## src/rtl/display_scan.sv

```systemverilog
// -----------------------------------------------------------------------------
// display_scan
//
// Scans an 8x8 LED matrix and multiplexes a two-digit 7-segment score display.
// Row 0 shows paddle A, row 7 shows paddle B, and the ball is lit at
// (ballX, ballY). All game inputs are snapshotted once per frame, on the wrap
// out of row 7, so a frame never mixes old and new positions. Every output is
// registered and follows the counter/snapshot state with one cycle of latency.
//
// Ports
//   clk        in   system clock, rising edge
//   rst_n      in   asynchronous active-low reset
//   ballX      in   ball column
//   ballY      in   ball row
//   padA       in   leftmost column of paddle A (row 0)
//   padB       in   leftmost column of paddle B (row 7)
//   playing    in   game-active flag; when low the ball blinks
//   scoreA     in   score shown on digit 0
//   scoreB     in   score shown on digit 1
//   row_sel    out  active-low one-hot row enable
//   col_data   out  active-high column drive, bit i = column i
//   digit_sel  out  active-low digit enable, bit 0 = scoreA digit
//   seg        out  active-low segments {g,f,e,d,c,b,a}
// -----------------------------------------------------------------------------
module display_scan #(
    parameter int ROW_DIV   = 1024,  // clk cycles per row slot, >= 4
    parameter int BLANK_CYC = 16,    // blanking cycles at start of each slot
    parameter int PAD_W     = 3,     // paddle width in columns, 1..8
    parameter int BLINK_BIT = 4      // frame_cnt bit that gates the idle ball
) (
    input  logic       clk,
    input  logic       rst_n,
    input  logic [2:0] ballX,
    input  logic [2:0] ballY,
    input  logic [2:0] padA,
    input  logic [2:0] padB,
    input  logic       playing,
    input  logic [3:0] scoreA,
    input  logic [3:0] scoreB,
    output logic [7:0] row_sel,
    output logic [7:0] col_data,
    output logic [1:0] digit_sel,
    output logic [6:0] seg
);

    localparam int PRE_W = $clog2(ROW_DIV);
    localparam logic [PRE_W-1:0] PRE_LAST  = PRE_W'(ROW_DIV - 1);
    localparam logic [PRE_W-1:0] PRE_BLANK = PRE_W'(BLANK_CYC);

    // Per-frame copy of everything the display depends on.
    typedef struct packed {
        logic [2:0] ball_x;
        logic [2:0] ball_y;
        logic [2:0] pad_a;
        logic [2:0] pad_b;
        logic       playing;
        logic [3:0] score_a;
        logic [3:0] score_b;
    } snap_t;

    // Columns left..left+PAD_W-1, clipped at column 7 (never wraps to 0).
    function automatic logic [7:0] pad_mask(input logic [2:0] left);
        logic [7:0] m;
        int         l;
        m = '0;
        l = int'(left);
        for (int c = 0; c < 8; c++) begin
            if (c >= l && c < l + PAD_W) m[c] = 1'b1;
        end
        return m;
    endfunction

    // Full hex decode, active-low {g,f,e,d,c,b,a}.
    function automatic logic [6:0] hex7(input logic [3:0] v);
        logic [6:0] s;
        case (v)
            4'h0: s = 7'b1000000;
            4'h1: s = 7'b1111001;
            4'h2: s = 7'b0100100;
            4'h3: s = 7'b0110000;
            4'h4: s = 7'b0011001;
            4'h5: s = 7'b0010010;
            4'h6: s = 7'b0000010;
            4'h7: s = 7'b1111000;
            4'h8: s = 7'b0000000;
            4'h9: s = 7'b0010000;
            4'hA: s = 7'b0001000;
            4'hB: s = 7'b0000011;
            4'hC: s = 7'b1000110;
            4'hD: s = 7'b0100001;
            4'hE: s = 7'b0000110;
            4'hF: s = 7'b0001110;
        endcase
        return s;
    endfunction

    logic [PRE_W-1:0] pre_q, pre_d;
    logic [2:0]       row_q, row_d;
    logic             dig_q, dig_d;
    logic [7:0]       frame_cnt_q, frame_cnt_d;
    snap_t            snap_q, snap_d;

    logic [7:0] row_sel_q, row_sel_d;
    logic [7:0] col_data_q, col_data_d;
    logic [1:0] digit_sel_q, digit_sel_d;
    logic [6:0] seg_q, seg_d;

    logic       pre_wrap;
    logic       frame_wrap;
    logic [7:0] row_pat;

    always_comb begin
        // NOTE: every always_comb output gets a default first so no path can
        // leave it unassigned and infer a latch.
        pre_d       = pre_q + PRE_W'(1);
        row_d       = row_q;
        dig_d       = dig_q;
        frame_cnt_d = frame_cnt_q;
        snap_d      = snap_q;
        row_pat     = '0;

        pre_wrap   = (pre_q == PRE_LAST);
        frame_wrap = pre_wrap && (row_q == 3'd7);

        if (pre_wrap) begin
            pre_d = '0;
            row_d = row_q + 3'd1;
            dig_d = ~dig_q;
        end

        // Inputs present on the boundary cycle itself are the ones captured.
        if (frame_wrap) begin
            frame_cnt_d    = frame_cnt_q + 8'd1;
            snap_d.ball_x  = ballX;
            snap_d.ball_y  = ballY;
            snap_d.pad_a   = padA;
            snap_d.pad_b   = padB;
            snap_d.playing = playing;
            snap_d.score_a = scoreA;
            snap_d.score_b = scoreB;
        end

        // Row pattern comes only from the snapshot; contributions are OR-ed.
        if (row_q == 3'd0) row_pat = row_pat | pad_mask(snap_q.pad_a);
        if (row_q == 3'd7) row_pat = row_pat | pad_mask(snap_q.pad_b);
        if (row_q == snap_q.ball_y && (snap_q.playing || frame_cnt_q[BLINK_BIT]))
            row_pat[snap_q.ball_x] = 1'b1;

        if (pre_q >= PRE_BLANK) begin
            row_sel_d   = ~(8'd1 << row_q);
            col_data_d  = row_pat;
            digit_sel_d = ~(2'd1 << dig_q);
            seg_d       = hex7(dig_q ? snap_q.score_b : snap_q.score_a);
        end else begin
            row_sel_d   = 8'hFF;
            col_data_d  = 8'h00;
            digit_sel_d = 2'b11;
            seg_d       = 7'h7F;
        end
    end

    always_ff @(posedge clk or negedge rst_n) begin
        if (!rst_n) begin
            pre_q       <= '0;
            row_q       <= '0;
            dig_q       <= 1'b0;
            frame_cnt_q <= '0;
            snap_q      <= '0;
            row_sel_q   <= 8'hFF;
            col_data_q  <= 8'h00;
            digit_sel_q <= 2'b11;
            seg_q       <= 7'h7F;
        end else begin
            // NOTE: non-blocking assignments so every register samples the
            // pre-edge value of the others, independent of statement order.
            pre_q       <= pre_d;
            row_q       <= row_d;
            dig_q       <= dig_d;
            frame_cnt_q <= frame_cnt_d;
            snap_q      <= snap_d;
            row_sel_q   <= row_sel_d;
            col_data_q  <= col_data_d;
            digit_sel_q <= digit_sel_d;
            seg_q       <= seg_d;
        end
    end

    assign row_sel   = row_sel_q;
    assign col_data  = col_data_q;
    assign digit_sel = digit_sel_q;
    assign seg       = seg_q;

endmodule

```

## config.mk

```make
export PLATFORM = ihp-sg13g2
export DESIGN_NAME = display_scan
export DESIGN_NICKNAME = d
export VERILOG_FILES = /design/src/rtl/display_scan.sv
export SDC_FILE = /design/constraint.sdc
export NUM_CORES = 1
export LEC_CHECK = 0
export BUFFER_PORTS_ARGS = -buffer_cell sg13g2_buf_2
export CAP_MARGIN = 15
export CORE_MARGIN = 20
export CORE_UTILIZATION = 50
export DETAILED_ROUTE_END_ITERATION = 7
export PLACE_DENSITY = 0.79
export SLEW_MARGIN = 20
export SYNTH_ARGS = -nofsm -noshare
export SYNTH_HDL_FRONTEND = slang
export SYNTH_SLANG_ARGS = --single-unit
```

## constraint.sdc

```tcl
create_clock -name clk -period 2.53 [get_ports clk]
set_input_delay 0.506 -clock clk [delete_from_list [all_inputs] [get_ports clk]]
set_output_delay 0.506 -clock clk [all_outputs]
set_load 0.01 [all_outputs]
```

## ihp-sg13g2_excerpts/config.mk

```make
# From ihp-sg13g2/config.mk (excerpt)
# The design's config.mk overrides what is set with ?=.
export DONT_USE_CELLS += \
sg13g2_lgcp_1 \
sg13g2_sighold \
sg13g2_slgcp_1 \
sg13g2_dfrbp_2
export MIN_ROUTING_LAYER    ?= Metal2
export MAX_ROUTING_LAYER    ?= Metal5
```

## ihp-sg13g2_excerpts/tech.lef

```lef
# From ihp-sg13g2/lef/sg13g2_tech.lef (excerpt)
LAYER Metal2
  TYPE ROUTING ;
  DIRECTION VERTICAL ;
  PITCH 0.48 ;
  WIDTH 0.20 ;
END Metal2
LAYER Metal3
  TYPE ROUTING ;
  DIRECTION HORIZONTAL ;
  PITCH 0.42 ;
  WIDTH 0.20 ;
END Metal3
LAYER Metal4
  TYPE ROUTING ;
  DIRECTION VERTICAL ;
  PITCH 0.48 ;
  WIDTH 0.20 ;
END Metal4
LAYER Metal5
  TYPE ROUTING ;
  DIRECTION HORIZONTAL ;
  PITCH 0.42 ;
  WIDTH 0.20 ;
END Metal5
# From ihp-sg13g2/lef/sg13g2_stdcell.lef (excerpt)
SITE CoreSite
  CLASS CORE ;
  SIZE 0.48 BY 3.78 ;
END CoreSite
```

## ihp-sg13g2_excerpts/setRC.tcl

```tcl
# From ihp-sg13g2/setRC.tcl (excerpt)
# kohm/um and pF/um, for estimates until the routed wires are extracted.
set_layer_rc -layer Metal2 -resistance 2.53519E-03 -capacitance 1.69121E-04
set_layer_rc -layer Metal3 -resistance 1.54329E-03 -capacitance 1.82832E-04
set_layer_rc -layer Metal4 -resistance 6.31424E-04 -capacitance 1.66454E-04
set_layer_rc -layer Metal5 -resistance 6.84051E-04 -capacitance 8.57431E-05
set_wire_rc -signal -resistance 2.07259E-03 -capacitance 1.73072E-04
set_wire_rc -clock -resistance 2.48603E-03 -capacitance 1.44812E-04
```

## ihp-sg13g2_excerpts/cells.lib

```liberty
/* Parts of the Liberty data used for synthesis and timing (excerpt, values as in the source). It
   holds, for a selection of cell families, the type with the most total area after synthesis (run
   1). It also covers part of the worst setup path after synthesis (run 1). Delay tables are given
   for some arcs of that path, cut to the rows and columns near its slews and loads. Where several
   tables fit an arc's edges, the slowest sets its delay; tables that set no delay on this path are
   left out. Everything else is left out. */
/* ihp-sg13g2/lib/sg13g2_stdcell_typ_1p20V_25C.lib */
library (sg13g2_stdcell_typ_1p20V_25C) {
  delay_model : table_lookup;
  capacitive_load_unit (1,pf);
  leakage_power_unit : "1pW";
  time_unit : "1ns";
  voltage_unit : "1V";
  input_threshold_pct_fall : 50;
  input_threshold_pct_rise : 50;
  nom_temperature : 25;
  nom_voltage : 1.2;
  output_threshold_pct_fall : 50;
  output_threshold_pct_rise : 50;
  slew_lower_threshold_pct_fall : 20;
  slew_lower_threshold_pct_rise : 20;
  slew_upper_threshold_pct_fall : 80;
  slew_upper_threshold_pct_rise : 80;
  operating_conditions (sg13g2_stdcell_typ_1p20V_25C) {
    process : 1;
    temperature : 25;
    voltage : 1.2;
  }
  lu_table_template (TIMING_DELAY_7x7ds1) {
    variable_1 : input_net_transition;
    variable_2 : total_output_net_capacitance;
  }
  cell (sg13g2_buf_8) {
    area : 23.5872;
    pin (X) {
      direction : "output";
      function : "A";
      timing () {
        related_pin : "A";
        timing_sense : positive_unate;
        timing_type : combinational;
        cell_rise (TIMING_DELAY_7x7ds1) {
          index_1 ("0.3294, 0.6408");
          index_2 ("0.001, 0.1872, 0.312");
          values ( \
            "0.153844, 0.234287, 0.277558", \
            "0.202884, 0.292883, 0.335451" \
          );
        }
      }
    }
    pin (A) {
      direction : "input";
      capacitance : 0.00856578;
    }
  }
  cell (sg13g2_dfrbpq_1) {
    area : 48.9888;
    cell_leakage_power : 510.516;
    pin (Q) {
      direction : "output";
      function : "IQ";
      timing () {
        related_pin : "CLK";
        timing_sense : non_unate;
        timing_type : rising_edge;
        cell_rise (TIMING_DELAY_7x7ds1) {
          index_1 ("0.0186, 0.0966");
          index_2 ("0.001, 0.0234");
          values ( \
            "0.156312, 0.221556", \
            "0.193883, 0.259702" \
          );
        }
      }
    }
    pin (CLK) {
      direction : "input";
      capacitance : 0.00276968;
    }
    pin (D) {
      direction : "input";
      capacitance : 0.00141962;
    }
    pin (RESET_B) {
      direction : "input";
      capacitance : 0.00508666;
    }
    ff (IQ,IQN) {
      clear : "RESET_B'";
      clocked_on : "CLK";
      next_state : "D";
    }
  }
  cell (sg13g2_mux2_1) {
    area : 18.144;
    cell_leakage_power : 246.339;
    pin (X) {
      direction : "output";
      function : "(!S*A0)+(S*A1)";
      timing () {
        related_pin : "S";
        timing_sense : negative_unate;
        timing_type : combinational;
        when : "(A0 * !A1)";
        cell_fall (TIMING_DELAY_7x7ds1) {
          index_1 ("0.0186, 0.0966");
          index_2 ("0.001, 0.0234");
          values ( \
            "0.138607, 0.204684", \
            "0.171992, 0.237997" \
          );
        }
      }
    }
    pin (A0) {
      direction : "input";
      capacitance : 0.00278055;
    }
    pin (A1) {
      direction : "input";
      capacitance : 0.00288461;
    }
    pin (S) {
      direction : "input";
      capacitance : 0.00505031;
    }
  }
  cell (sg13g2_nand3_1) {
    area : 9.072;
    pin (Y) {
      direction : "output";
      function : "!(A*B*C)";
      timing () {
        related_pin : "A";
        timing_sense : negative_unate;
        timing_type : combinational;
        cell_fall (TIMING_DELAY_7x7ds1) {
          index_1 ("0.0186, 0.0966, 0.174");
          index_2 ("0.001, 0.0234");
          values ( \
            "0.0439296, 0.180243", \
            "0.0694206, 0.217081", \
            "0.0856332, 0.252329" \
          );
        }
      }
    }
    pin (A) {
      direction : "input";
      capacitance : 0.00287977;
    }
    pin (B) {
      direction : "input";
      capacitance : 0.00300949;
    }
    pin (C) {
      direction : "input";
      capacitance : 0.00297917;
    }
  }
  cell (sg13g2_xnor2_1) {
    area : 14.5152;
    cell_leakage_power : 194.767;
    pin (Y) {
      direction : "output";
      function : "!(A^B)";
    }
    pin (A) {
      direction : "input";
      capacitance : 0.00562179;
    }
    pin (B) {
      direction : "input";
      capacitance : 0.00508831;
    }
  }
}
```

## Yosys cells after proc, flatten, opt, wreduce, memory -nomap -nowiden

Memories as Yosys holds them, arrays and structs flattened.
Index checks and enable logic that the tools add are counted.

- Register bits after elaboration: 68
- Memory bits (read-only): 112
- Input bits: 23
- Word-level logic and storage cells: 118
- Memories kept: 1

- Add/subtract/negate cells: 5
- $lt $le $gt $ge: 33
- Eq/ne operators: 3
- Shifts and indexed selects: 2
- Muxes and demuxes: 35
- Bitwise logic cells: 5
- Reductions and logical operators: 19

Memory list:

| memory | depth | bits a word | rd ports | clocked after memory_dff | write ports | line | text |
|---|---|---|---|---|---|---|---|
| (name not given) | 16 | 7 | 1 | 0 | 0 | 76 | `case (v)` |

Operators by type and width:

| cell | count |
|---|---|
| less-than comparator 4 x 32 -> 1 bit (first input constant) | 6 |
| less-than comparator 3 x 32 -> 1 bit (first input constant) | 4 |
| less-than comparator 1 x 32 -> 1 bit (first input constant) | 2 |
| less-than comparator 2 x 32 -> 1 bit (first input constant) | 2 |
| 2-to-1 mux 8 bit | 5 |
| 2-to-1 mux 1 bit | 25 |
| >= comparator 3 bit (first input constant) | 6 |
| logical AND 1 bit | 17 |
| bitwise OR 8 bit | 2 |
| >= comparator 1 x 3 -> 1 bit (first input constant) | 4 |
| >= comparator 2 x 3 -> 1 bit (first input constant) | 4 |
| adder 10 x 1 -> 10 bit (second input constant) | 1 |
| equality test 10 bit (second input constant) | 1 |
| >= comparator 10 x 5 -> 1 bit (second input constant) | 1 |
| 2-to-1 mux 10 bit | 1 |
| adder 3 x 2 -> 4 bit (second input constant) | 2 |
| adder 8 x 1 -> 8 bit (second input constant) | 1 |
| less-than comparator 3 x 4 -> 1 bit (first input constant) | 2 |
| inverter 8 bit | 1 |
| left shift 1 x 3 -> 8 bit (first input constant) | 1 |
| 2-to-1 mux 7 bit | 1 |
| less-than comparator 3 x 4 -> 1 bit (second input constant) | 1 |
| 2-to-1 mux 4 bit | 1 |
| adder 3 x 1 -> 3 bit (second input constant) | 1 |
| 10 further kinds | 10 |

## Depth between registers and ports, before layout

Gate-level depths: netlist (run 1).

- Depth after elaboration: 10
- Gate-level depth with buffers: 6
- Gate-level depth less buffers: 4

## Worst setup path after synthesis (run 1)

No wires, ideal clock.

- Path kind: register to register
- From: register row_q[2]
- To: register snap_q[10] (netlist name)
- Library setup time: 0.122 ns
- Arrival: 1.114 ns
- Required time: 2.408 ns
- Slack: 1.294 ns
- Cell stages (with the launch flop): 6
- Period minus slack after synthesis: 1.236 ns
- Cell sequence: dfrbpq_1 buf_16 nand3_1 nor4_2 buf_8 mux2_1

- Word-level cells in the longest chain between the ends: 2

RTL lines:

| item | line | text |
|---|---|---|
| start, declared | 98 | `logic [2:0] row_q, row_d;` |
| start signal, assigned | 177 | `row_q <= row_d;` |
| equality test 3 bit | 123 | `frame_wrap = pre_wrap && (row_q == 3'd7);` |
| logical AND 1 bit | 123 |  |
| end signal, assigned | 180 | `snap_q <= snap_d;` |
| end, declared | 101 | `snap_t snap_q, snap_d;` |

Every way passes these cells.
A chain may end at the register's enable or synchronous reset.

## Final worst setup path (run 1)

- From: register row_q[1]
- To: register snap_q[12] (netlist name)

The elaborated chain is that of the path after synthesis.

## Cells and area after synthesis (run 1), for the excerpt's cell types

Cells by type:

| library cell | count | area (sq um) |
|---|---|---|
| dfrbpq_1 | 65 | 3,184.3 |
| mux2_1 | 22 | 399.2 |
| xnor2_1 | 12 | 174.2 |
| nand3_1 | 7 | 63.5 |
| buf_8 | 2 | 47.2 |
| other types (25) | 161 | 1,540.1 |
| all cells | 269 | 5,408.4 |

## Cell delays on the worst setup path before layout (run 1)

No wires, ideal clock.

- Path kind: register to register
- Clock arrival at the launching flip-flop: 0.0000 ns

Arc by arc:

| library cell | timing arc | edge in and out | input slew (ns) | fanout | output load (pF) | cell delay (ns) |
|---|---|---|---|---|---|---|
| dfrbpq_1 | CLK to Q | rise to rise | 0.0000 | 1 | 0.0173 | 0.1948 |
| buf_16 | A to X | rise to rise | 0.0798 | 10 | 0.0342 | 0.0922 |
| nand3_1 | A to Y | rise to fall | 0.0253 | 4 | 0.0143 | 0.1278 |
| nor4_2 | A to Y | fall to rise | 0.1406 | 7 | 0.0369 | 0.3634 |
| buf_8 | A to X | rise to rise | 0.3668 | 10 | 0.0510 | 0.1816 |
| mux2_1 | S to X | rise to fall | 0.0524 | 1 | 0.0014 | 0.1544 |

- Arrival: 1.1142 ns
- Required time: 2.4080 ns
- Slack: 1.2938 ns

==> results, run 1 <==
- The congestion estimate from routability-driven global placement came to 0.5202.
- In this run the tightest slew margin relative to its limit is 0.8485.
- The critical path contains buffers and inverters numbering 2 combined.
- The initial antenna violation count is 0.
- For this block, the via count after detailed routing is 2100.
- The final critical-path required period is 1.560 ns.
- Setup violations remaining at the end of the flow were counted as 0.
- For this design the top-level I/O count stands at 48.
- Once layout is complete, the utilization of the core stands at 0.6191.
- The checks that failed: max-fanout violations.
- The cell type with the highest aggregate area in the netlist is sg13g2_dfrbpq_1.
- The global-route wire length before repair is 13440 µm.
- Of the cells placed in the final design, the portion with a size suffix greater than 1 is 0.1872.
- The clock tree from TritonCTS is built.
- The nature of the critical path endpoint is a flip-flop.
- Entering global routing, the biggest net connects 17 pins.
- The post-synthesis to final-layout area growth is 16.64%.
- The maximum fanout along the worst path is 8.
- The first-pass iteration count of the detailed router is 4.
- The register clock-pin slew on the reported worst setup and hold paths is 0.03 ns.
- The instance count of the mapped netlist is 269.
- The initial utilization of the core area, before any placement, comes to 0.5308.
- The final routed wirelength across all metal layers is 8464 µm.
- In this run the deepest clock path goes through 2 buffers.
- By instance count, the cell type seen most on the critical path is sg13g2_buf_1.
- For the pin with the worst max-slew slack, the measured transition is 0.3798 ns.
- After detailed routing, the number of vias per cell comes to 5.866.
- The count of nets left with antenna violations once routing finished came out at 0.
- The die width is 144.0 µm.
- Summing every instance area after synthesis gives 0.005409 mm².
- The vertical extent of the die is 144.0 µm.
- The accumulated negative setup slack is 0 ns.
- Setup repair after global routing left no endpoint under its margin.
- The number of nets produced by synthesis is 292.
- Gates resized during post-CTS repair numbered 0.
- The synthesized design contains 65 register bits.
- The number of buffers added for setup after CTS is 0.
- Walking the worst path, the cells encountered are nand3_1 > nor4_2 > buf_1 > buf_1 > mux2_1.
- For this design the static power due to leakage is 0.2804 µW.
- The max-slew violation count is 0.
- Derived from the worst setup path, the maximum achievable clock frequency is 0.6409 GHz.
- The clock sink total is 65.
- The routed wirelength normalized by instance count is 23.64 µm.
- The data required time of the critical path is 2.74 ns.
- The starting DRC count in detailed routing is 86.
- The total Metal4 wirelength after detailed routing is 191 µm.
- The max-fanout violation count was 1.
- The die area is 0.02074 mm².
- The flow ran to the end, but the final reports show violations.
- The area of the core region is 0.01019 mm².
- For the worst setup path, the data arrival time is 1.77 ns.
- The worst hold path class is reg2reg.
- The final number of hold-violating endpoints is 0.
- The residual overflow from global routing is 0.
- The H-tree was split into 4 levels.
- The total power per unit cell area is 341.7 mW/mm².
- Dividing the final minimum period by the clock period gives 0.6167.
- During placement, the flow inserted port buffers numbering 47.
- The cell with the largest stage delay on the worst path is sg13g2_dfrbpq_1.
- The cell family contributing the most delay on the critical path is simple AND/OR/NAND/NOR gates.
- On the worst path, the slowest cell contributes a delay of 0.26 ns.
- The wire length on Metal2 is 4739 µm.
- The share of synthesized area occupied by flip-flops and latches is 0.5888.
- The design received a total of 0 well taps at floorplan.
- Clock latency on the worst-skew pair, taken at its later pin, is 0.33 ns.
- VDD sags by at most 3.097 mV.
- The average footprint of a synthesized cell is 20.11 µm².
- In this run the core area contains 26 standard-cell rows.
- The number of fill cells is 510.
- The type of origin of the critical path is a flip-flop.
- After detailed routing, the number of remaining DRC violations is 0.
- The number of violations of the max-capacitance limit is 0.
- For this run, the number of Yosys warnings is 1.
- The sum of Metal3 wire segment lengths after detailed routing is 3533 µm.
- The HPWL reported at the end of detailed placement is 6571 µm.
- The count of different cell masters after synthesis is 30.
- The number of hold buffers added after CTS was 0.
- The antenna diode count is 0.
- The via count of the first global-routing pass came to 2153.
- The clock skew is 0.004722 ns.
- The total CTS buffers is 17.
- The root buffer cell is sg13g2_buf_4.
- The number of nets at the end of the flow is 368.
- The top cell type's share of synthesized area is 0.5888.
- Across every metal layer, demand over resource in global routing totals 0.05686.
- In the post-synthesis netlist, the biggest area contributors are sg13g2_dfrbpq_1 (59%), sg13g2_mux2_1 (7.4%), sg13g2_xnor2_1 (3.2%), sg13g2_xor2_1 (2.7%), sg13g2_nand2_1 (2.1%).
- By startpoint and endpoint, the worst setup path is classified as reg2reg.
## sequential cells by signal, indices dropped and copies added, names as in the netlist
signal / cells
dig_q: 1
seg: 7
frame_cnt_q: 5
pre_q: 10
row_q: 3
row_sel: 8
col_data: 8
digit_sel: 2
snap_q: 21
## final timing paths
kind,endpoint,start,cells after the start,slack (ns)
max,snap_q[12],row_q[1],5,0.97
min,frame_cnt_q[1],frame_cnt_q[1],1,0.28
max reg2reg,snap_q[12],row_q[1],5,0.97
min reg2reg,frame_cnt_q[1],frame_cnt_q[1],1,0.28
max in group asynchronous,row_sel[3],rst_n,3,1.66
min in group asynchronous,snap_q[9],rst_n,2,0.56
## power breakdown
part / switching [µW] / internal (µW)
clock network: 283 / 493
registers: 0 / 1350
logic: 16.1 / 10.8
## through the flow
step / instance area [µm²] / cells / total power (µW) / hold WS [ns] / setup slack [ns]
2_1_floorplan: 5409 / 269 / 1367 / 0.2590 / 1.294
3_3_place_gp: 5835 / 326 / 1393 / 0.2720 / 1.076
3_5_place_dp: 5835 / 326 / 1394 / 0.2736 / 0.9720
4_1_cts: 6309 / 358 / 2170 / 0.2854 / 0.9574
5_1_grt: 6309 / 358 / 2213 / 0.3032 / 0.8782
6_report: 6309 / 358 / 2156 / 0.2832 / 0.9697
## final cells by class
type | count | area (µm²) | share of cell area
multi-input cells | 170 | 1943 | 0.3080
clock buffers | 17 | 391.9 | 0.06212
repair buffers | 70 | 593.3 | 0.09405
inverters | 21 | 114.3 | 0.01812
clock inverters | 15 | 81.65 | 0.01294
flip-flops and latches | 65 | 3184 | 0.5047
## cell families after synthesis
group                     count (synthesis)  share of synthesized area
AOI/OAI and AO/OA                        35                    0.06737
xor gates and xnor gates                 22                    0.05904
buffers and inverters                    34                    0.05200
DFF                                      65                     0.5888
muxes                                    24                    0.08119
and+or+nand+nor                          89                     0.1516
## cell usage in the layout, fill, tap and decap left out, types with 3 or more instances in the layout
cell type         n
sg13g2_xor2_1    10
sg13g2_a22oi_1    9
sg13g2_inv_1     36
sg13g2_nor2b_1    6
sg13g2_and2_1     7
sg13g2_mux2_1    22
sg13g2_and4_1     3
sg13g2_nand2_1   16
sg13g2_or2_1      3
sg13g2_buf_8     16
sg13g2_buf_2     47
sg13g2_a221oi_1   5
sg13g2_o21ai_1   10
sg13g2_buf_1     23
sg13g2_xnor2_1   12
sg13g2_a21oi_1   10
sg13g2_dfrbpq_1  65
sg13g2_nand3_1    7
sg13g2_nand4_1    6
sg13g2_nor2_1    12
sg13g2_nor3_1    12
sg13g2_nand2b_1   8
sg13g2_nor4_1     4
## synthesized netlist by cell type
| master | n |
|---|---|
| sg13g2_and3_1 | 2 |
| sg13g2_buf_1 | 9 |
| sg13g2_nand4_1 | 6 |
| sg13g2_nor4_1 | 4 |
| sg13g2_and2_1 | 7 |
| sg13g2_a22oi_1 | 9 |
| sg13g2_nand3b_1 | 1 |
| sg13g2_and4_1 | 3 |
| sg13g2_a21oi_1 | 10 |
| sg13g2_nand3_1 | 7 |
| sg13g2_nor2b_1 | 6 |
| sg13g2_mux2_2 | 2 |
| sg13g2_or2_1 | 3 |
| sg13g2_nor4_2 | 1 |
| sg13g2_buf_16 | 1 |
| sg13g2_inv_1 | 21 |
| sg13g2_dfrbpq_1 | 65 |
| sg13g2_a21o_1 | 1 |
| sg13g2_a221oi_1 | 5 |
| sg13g2_xnor2_1 | 12 |
| sg13g2_nand2_1 | 16 |
| sg13g2_o21ai_1 | 10 |
| sg13g2_buf_2 | 1 |
| sg13g2_xor2_1 | 10 |
| sg13g2_nor2_1 | 12 |
| sg13g2_nor3_1 | 12 |
| sg13g2_or4_1 | 1 |
| sg13g2_buf_8 | 2 |
| sg13g2_nand2b_1 | 8 |
| sg13g2_mux2_1 | 22 |
## routing by layer
metal	GRT usage	part of all wire	vias up
Metal2	0.1514	0.56	925
Metal1	-	-	1142
Metal5	0	0	-
Metal4	0	0.023	0
Metal3	0.08434	0.42	33
Note: power is estimated with default switching activity, not from simulation.
==> run 2: changes to the inputs <==
==> constraint.sdc (replaced) <==
create_clock -name clk -period 1.6 [get_ports clk]
set_input_delay 0.32 -clock clk [delete_from_list [all_inputs] [get_ports clk]]
set_output_delay 0.32 -clock clk [all_outputs]
set_load 0.01 [all_outputs]
==> run 2 against run 1 <==
  * The run still ends with max-fanout violations unresolved
  * Highest routed layer unchanged
  * Via count up 1.2%
  * Die area unchanged
  * Global-route usage up 0.34 points
  * Routed wire length up 3.0%
  * Critical path type unchanged
  * Clock skew down 0.0019 ns
  * First-iteration DRC count up 57%
  * Clock power up 60%
==> results, run 2 (synthesis gave the netlist of run 1 again) <==
- The post-cts gate resize count was 0 (unchanged).
- The final routed wirelength across all metal layers is 8715 µm (+3.0%).
- The HPWL reported at the end of detailed placement is 6604 µm (+0.51%).
- The area growth from synthesis to layout is 17.38%.
- The via count of the first global-routing pass is 2144 (-0.42%).
- The number of violations of the max-capacitance limit is 0 (unchanged).
- The achievable frequency came to 0.7347 GHz (+15%).
- The final worst hold slack is 0.1570 ns (-0.1261 ns).
- The starting DRC count in detailed routing came to 135 (+57%).
- The count of H-tree levels built during CTS came to 4 (unchanged).
- The final critical-path required period is 1.361 ns (-0.1991 ns).
- The port buffer count is 47 (unchanged).
- The initial antenna violation count is 0 (unchanged).
- The maximum resistive drop on vdd was 5.474 mV (+77%).
- The number of nets at the end of the flow was 371 (+0.82%).
- The net switching power is 486.5 µW (+63%).
- The total CTS buffers is 17 (unchanged).
- The total Metal4 wirelength after detailed routing is 159 µm (-17%).
- The cell with the largest stage delay on the worst path is sg13g2_dfrbpq_1.
- The global-route wire length before repair is 13900 µm (+3.4%).
- The overall power is 3426 µW (+59%).
- The residual overflow from global routing is 0 (unchanged).
- The checks that failed: max-fanout violations.
- The critical path in this run is classified as reg2reg.
- The part of the total power dissipated in combinational logic is 0.014 (+0.002).
- The data required time of the critical path is 1.81 ns (-0.93 ns).
- The ratio of cells with drive above 1 in the final layout is 0.1911 (+0.003985).
- The wire length on Metal2 is 4890 µm (+3.2%).
- The slew at the pin closest to its max-slew limit was 0.3947 ns (+0.01489 ns).
- The maximum number of pins on one net before global-route repair is 17 (unchanged).
- The number of flip-flops under the largest register name is 21 (unchanged).
- The largest register by flop count is snap_q.
- The tightest min-delay check is of the in2reg type.
- The top-level port count is 48 (unchanged).
- The cell count after placement was 329 (+0.92%).
- The arrival time reported for the critical path endpoint came to 1.57 ns (-0.20 ns).
- In the layout the commonest cells are sg13g2_dfrbpq_1 (65), sg13g2_buf_2 (48), sg13g2_inv_1 (36).
- The routed wirelength normalized by instance count is 24.14 µm (+2.1%).
- The buffer depth of the longest clock path is 2 (unchanged).
- The largest registers in the layout are snap_q (21), pre_q (10).
- The clock sink total is 65 (unchanged).
- The die width is 144.0 µm (unchanged).
- The proportion of power drawn by the clock network was 0.362 (+0.002).
- The leakage dissipation is 0.2779 µW (-0.92%).
- The number of core rows came to 26 (unchanged).
- The global routing usage summed across all routing layers is 0.06024 (+0.003375).
- The maximum fanout along the worst path was 8 (unchanged).
- The total number of vias is 2126 (+1.2%).
- The tree is rooted in a sg13g2_buf_4.
- The delay of the slowest cell on the worst path is 0.24 ns (-0.02 ns).
- The post-route clock period utilization was 0.8507 (+0.2340).
- The antenna diode count is 0 (unchanged).
- The type of origin of the critical path is a flip-flop.
- The switching fraction of total power is 0.1420 (+0.003441).
- The number of hold-repair buffers added at the cts stage was 0 (unchanged).
- The internal power consumption is 2939 µW (+58%).
- The worst-case headroom to the max-slew limit is 0.8426 (-0.005937).
- The starting density of the core came to 0.5308 (unchanged).
- The accumulated negative setup slack came to 0 ns (unchanged).
- Setup repair after global routing left no endpoint under its margin.
- The area of the core region is 0.01019 mm² (unchanged).
- The total power per unit cell area is 539.7 mW/mm² (+58%).
- The max-fanout violation count is 1 (unchanged).
- The first-pass iteration count of the detailed router is 4 (unchanged).
- The most common cell after layout, fill and taps aside is sg13g2_dfrbpq_1.
- The register clock-pin slew on the reported worst setup and hold paths is 0.03 ns (about the same).
- The die area was 0.02074 mm² (unchanged).
- The signal on the critical path passes through nand3_1 > nor4_2 > buf_1 > buf_1 > mux2_1.
- The vertical extent of the die is 144.0 µm (unchanged).
- The part of the total power dissipated in sequential elements came to 0.624 (-0.004).
- The DRC violation count after routing came to 0 (unchanged).
- The number of buffers added for setup after CTS came to 0 (unchanged).
- The highest signal layer in the routed design is Metal4.
- The filler-free cell count of the finished design came to 361 (+0.84%).
- The cell that appears most often on the critical path is sg13g2_buf_1.
- The run finished, with violations left.
- The number of vias per cell is 5.889 (+0.40%).
- The clock tree from TritonCTS is built.
- The total of endpoints with negative setup slack in the final report is 0 (unchanged).
- The max-slew violation count was 0 (unchanged).
- The final number of hold-violating endpoints is 0 (unchanged).
- The residual antenna-violating net count after detailed routing is 0 (unchanged).
- The number of well taps is 0 (unchanged).
- The clock skew is 0.002869 ns (-0.001853 ns).
- The clock latency on the worst-skew pair is 0.33 ns (about the same).
- The sum of Metal3 wire segment lengths after detailed routing is 3665 µm (+3.7%).
- The nature of the critical path endpoint is a flip-flop.
- The global placement routability congestion came to 0.5188 (-0.27%).
## run 2: cell types whose count changed in the layout (fill, tap and decap cells not counted)
cell | previous run | this run
sg13g2_buf_2 | 47 | 48
sg13g2_buf_1 | 23 | 24
sg13g2_buf_8 | 16 | 17
## run 2: critical path: cells and delay by family, from the launching register on
family	cells	cell delay [ns]
flops	1	0.24
simple gates	2	0.42
mux	1	0.20
buf+inv	2	0.38
## run 2: worst paths after layout
kind | slack, ns | start | endpoint | cells after the start
min in group asynchronous | 0.23 | rst_n | snap_q[12] | 1
setup reg to reg | 0.24 | row_q[1] | snap_q[12] | 5
hold reg to reg | 0.28 | frame_cnt_q[1] | frame_cnt_q[1] | 1
max in group asynchronous | 1.00 | rst_n | frame_cnt_q[1] | 3
hold / removal | 0.16 | ballX[0] | snap_q[18] | 3
setup / recovery | 0.24 | row_q[1] | snap_q[12] | 5
## run 2: power groups by stage
stage	sequential [µW]	combinational (µW)	clock, µW
after floorplan	2160	0.0288	0
after global placement	2160	45.5	0
after detailed placement	2160	46.4	0
after CTS	2140	46.9	1270
after global routing	2140	50.3	1340
final	2140	46.4	1240
## run 2: through the flow
stage	area [µm²]	util	worst slack (ns)
6_report	6349	0.6230	0.2388
3_5_place_dp	5875	0.5766	0.2314
2_1_floorplan	5409	-	0.3638
4_1_cts	6349	0.6230	0.2225
5_1_grt	6349	0.6230	0.1197
3_3_place_gp	5875	0.5766	0.2960
## run 2: cell type report
| type | instances | area, µm² |
|---|---|---|
| clock buffers | 17 | 391.9 |
| clock inverters | 15 | 81.65 |
| inverters | 21 | 114.3 |
| flip-flops and latches | 65 | 3184 |
| repair buffers | 73 | 633.2 |
| multi-input cells | 170 | 1943 |
| fillers | 510 | 3841 |
## run 2: routing by layer
| layer | GRT usage | vias to the layer above |
|---|---|---|
| Metal4 | 0 | 0 |
| Metal3 | 0.09065 | 40 |
| Metal1 | - | 1148 |
| Metal5 | 0 | - |
| Metal2 | 0.1587 | 938 |
==> run 3: changes to the inputs <==
--- a/config.mk
+++ b/config.mk
@@ -10,6 +10,7 @@
 export CORE_MARGIN = 20
 export CORE_UTILIZATION = 50
 export DETAILED_ROUTE_END_ITERATION = 7
+export MAX_ROUTING_LAYER = Metal4
 export PLACE_DENSITY = 0.79
 export SLEW_MARGIN = 20
 export SYNTH_ARGS = -nofsm -noshare
==> run 3 against run 2 <==
  * Global-route usage increased by 2.3 points
  * First-iteration DRC count down 21%
  * Fmax grew 0.69%
  * Critical endpoint unchanged
  * Clock skew about the same
  * Die area unchanged
  * Hold slack improved by 0.00093 ns
  * Sequential share of layout area did not move
  * Critical path depth unchanged
  * The flow still finishes with violations (max-fanout violations)
  * Highest routed layer unchanged
==> results, run 3 (synthesis gave the netlist of run 1 again) <==
- The HPWL reported at the end of detailed placement is 6604 µm (unchanged).
- The final critical-path required period is 1.352 ns (-0.009349 ns).
- The final number of hold-violating endpoints is 0 (unchanged).
- The worst reg-to-reg path cell count was 5 (unchanged).
- The residual antenna-violating net count after detailed routing was 0 (unchanged).
- The checks that failed: max-fanout violations.
- In the layout the commonest cells are sg13g2_dfrbpq_1 (65), sg13g2_buf_2 (48), sg13g2_inv_1 (36).
- The path class of the tightest hold or removal check is in2reg.
- The number of vias per cell was 5.895 (about the same).
- The number of core rows is 26 (unchanged).
- The final routed wirelength across all metal layers is 8713 µm (about the same).
- The root buffer cell is sg13g2_buf_4.
- The number of well taps is 0 (unchanged).
- The residual overflow from global routing was 0 (unchanged).
- The setup slack on the worst flop-to-flop path is 0.25 ns (about the same).
- The vertical extent of the die is 144.0 µm (unchanged).
- The starting density of the core is 0.5308 (unchanged).
- The arrival time reported for the critical path endpoint is 1.57 ns (about the same).
- The global routing usage summed across all routing layers was 0.08366 (+0.02342).
- The area of the core region is 0.01019 mm² (unchanged).
- The overall power is 3427 µW (about the same).
- Walking the worst path, the cells encountered are nand3_1 > nor4_2 > buf_1 > buf_1 > mux2_1.
- The worst-case headroom to the max-slew limit was 0.8465 (+0.003922).
- The via count of the first global-routing pass is 2160 (+0.75%).
- The antenna diode count is 0 (unchanged).
- The port buffer count was 47 (unchanged).
- The ratio of cells with drive above 1 in the final layout came to 0.1911 (unchanged).
- The post-synthesis to final-layout area growth was 17.38% (unchanged).
- The register clock-pin slew on the reported worst setup and hold paths is 0.03 ns (about the same).
- The number of flip-flops under the largest register name is 21 (unchanged).
- The count of H-tree levels built during CTS is 4 (unchanged).
- The global-route wire length before repair was 13860 µm (-0.26%).
- The number of hold-repair buffers added at the cts stage is 0 (unchanged).
- The starting DRC count in detailed routing came to 107 (-21%).
- The total power per unit cell area is 539.8 mW/mm² (about the same).
- The clock skew is 0.002972 ns (+0.0001036 ns).
- The max-slew violation count is 0 (unchanged).
- TritonCTS built the clock tree.
- The initial antenna violation count was 0 (unchanged).
- The most common cell after layout, fill and taps aside is sg13g2_dfrbpq_1.
- The number of nets at the end of the flow is 371 (unchanged).
- The area taken by multi-input logic gates is 0.001943 mm² (unchanged).
- The leakage dissipation came to 0.2779 µW (unchanged).
- The die area came to 0.02074 mm² (unchanged).
- The maximum resistive drop on vdd is 5.475 mV (about the same).
- STA classifies the critical path startpoint as a flip-flop.
- The number of violations of the max-capacitance limit is 0 (unchanged).
- The number of buffers added for setup after CTS came to 0 (unchanged).
- The total CTS buffers came to 17 (unchanged).
- The post-cts gate resize count was 0 (unchanged).
- The number of fill cells is 510 (unchanged).
- The total of endpoints with negative setup slack in the final report came to 0 (unchanged).
- The largest register by flop count is snap_q.
- The top-level port count is 48 (unchanged).
- For this design, the slowest cell found on the critical path is sg13g2_dfrbpq_1.
- The achievable frequency is 0.7397 GHz (+0.69%).
- The flow ran to the end, but the final reports show violations.
- The worst setup path is captured at a flip-flop.
- The number of cells on the worst hold path came to 3 (unchanged).
- The global placement routability congestion is 0.6432 (+24%).
- The critical path class is reg2reg.
- The total number of vias is 2128 (+0.094%).
- The library cell appearing most often on the critical path is sg13g2_buf_1.
- The buffer depth of the longest clock path is 2 (unchanged).
- The first-pass iteration count of the detailed router is 4 (unchanged).
- The routed wirelength normalized by instance count came to 24.14 µm (about the same).
- The die width is 144.0 µm (unchanged).
- The maximum fanout along the worst path is 8 (unchanged).
- The DRC violation count after routing is 0 (unchanged).
- The data required time of the critical path came to 1.81 ns (about the same).
- The largest registers in the layout are snap_q (21), pre_q (10).
- The max-fanout violation count is 1 (unchanged).
- The combined flip-flop and latch cell area is 0.003184 mm² (unchanged).
- Setup repair after global routing left no endpoint under its margin.
- The slew at the pin closest to its max-slew limit is 0.3848 ns (-0.009833 ns).
- The accumulated negative setup slack was 0 ns (unchanged).
- The post-route clock period utilization is 0.8449 (-0.005843).
- The clock latency on the worst-skew pair is 0.33 ns (about the same).
- The clock sink total is 65 (unchanged).
- The maximum number of pins on one net before global-route repair is 17 (unchanged).
- The delay of the slowest cell on the worst path is 0.24 ns (about the same).
-- run 3: cell counts in the layout (fill, tap and decap cells not counted) --
No cell type changed its count.
-- run 3: routing by layer --
metal / wire length [µm] / track usage
Metal2: 4920 / 0.1576
Metal3: 3662 / 0.09098
Metal4: 131 / 0
Metal5: 0 / -
-- run 3: worst paths after layout --
| path | start | end |
|---|---|---|
| max in group asynchronous | rst_n | frame_cnt_q[1] |
| min in group asynchronous | rst_n | snap_q[12] |
| setup reg to reg | row_q[1] | snap_q[12] |
| setup / recovery | row_q[1] | snap_q[12] |
| hold reg to reg | frame_cnt_q[1] | frame_cnt_q[1] |
| hold / removal | ballX[0] | snap_q[18] |
-- run 3: power by group --
group | total (µW) | switching [µW] | internal [µW]
clock network | 1240 | 461 | 780
logic | 46.3 | 26.2 | 20.1
registers | 2140 | 0 | 2140
-- run 3: area by class of cell --
cell class | count | share of cell area
inverter | 21 | 0.01801
clock inverter | 15 | 0.01286
sequential | 65 | 0.5016
multi-input combinational | 170 | 0.3061
timing repair buffer | 73 | 0.09974
clock buffer | 17 | 0.06173
-- run 3: per-stage QoR --
stage	hold slack, ns	instances	setup slack, ns	utilization	area (µm²)
floorplan	0.2590	269	0.3638	-	5409
global placement	0.2688	329	0.2960	0.5766	5875
detailed placement	0.2715	329	0.2314	0.5766	5875
CTS	0.1443	361	0.2225	0.6230	6349
global route	0.1378	361	0.1247	0.6230	6349
finish	0.1580	361	0.2482	0.6230	6349
-- run 3: worst max-delay path, delay by kind of cell (launching register included) --
kind                   cells  cell delay (ns)
and+or+nand+nor            2             0.42
buffers and inverters      2             0.39
DFF                        1             0.24
muxes                      1             0.20
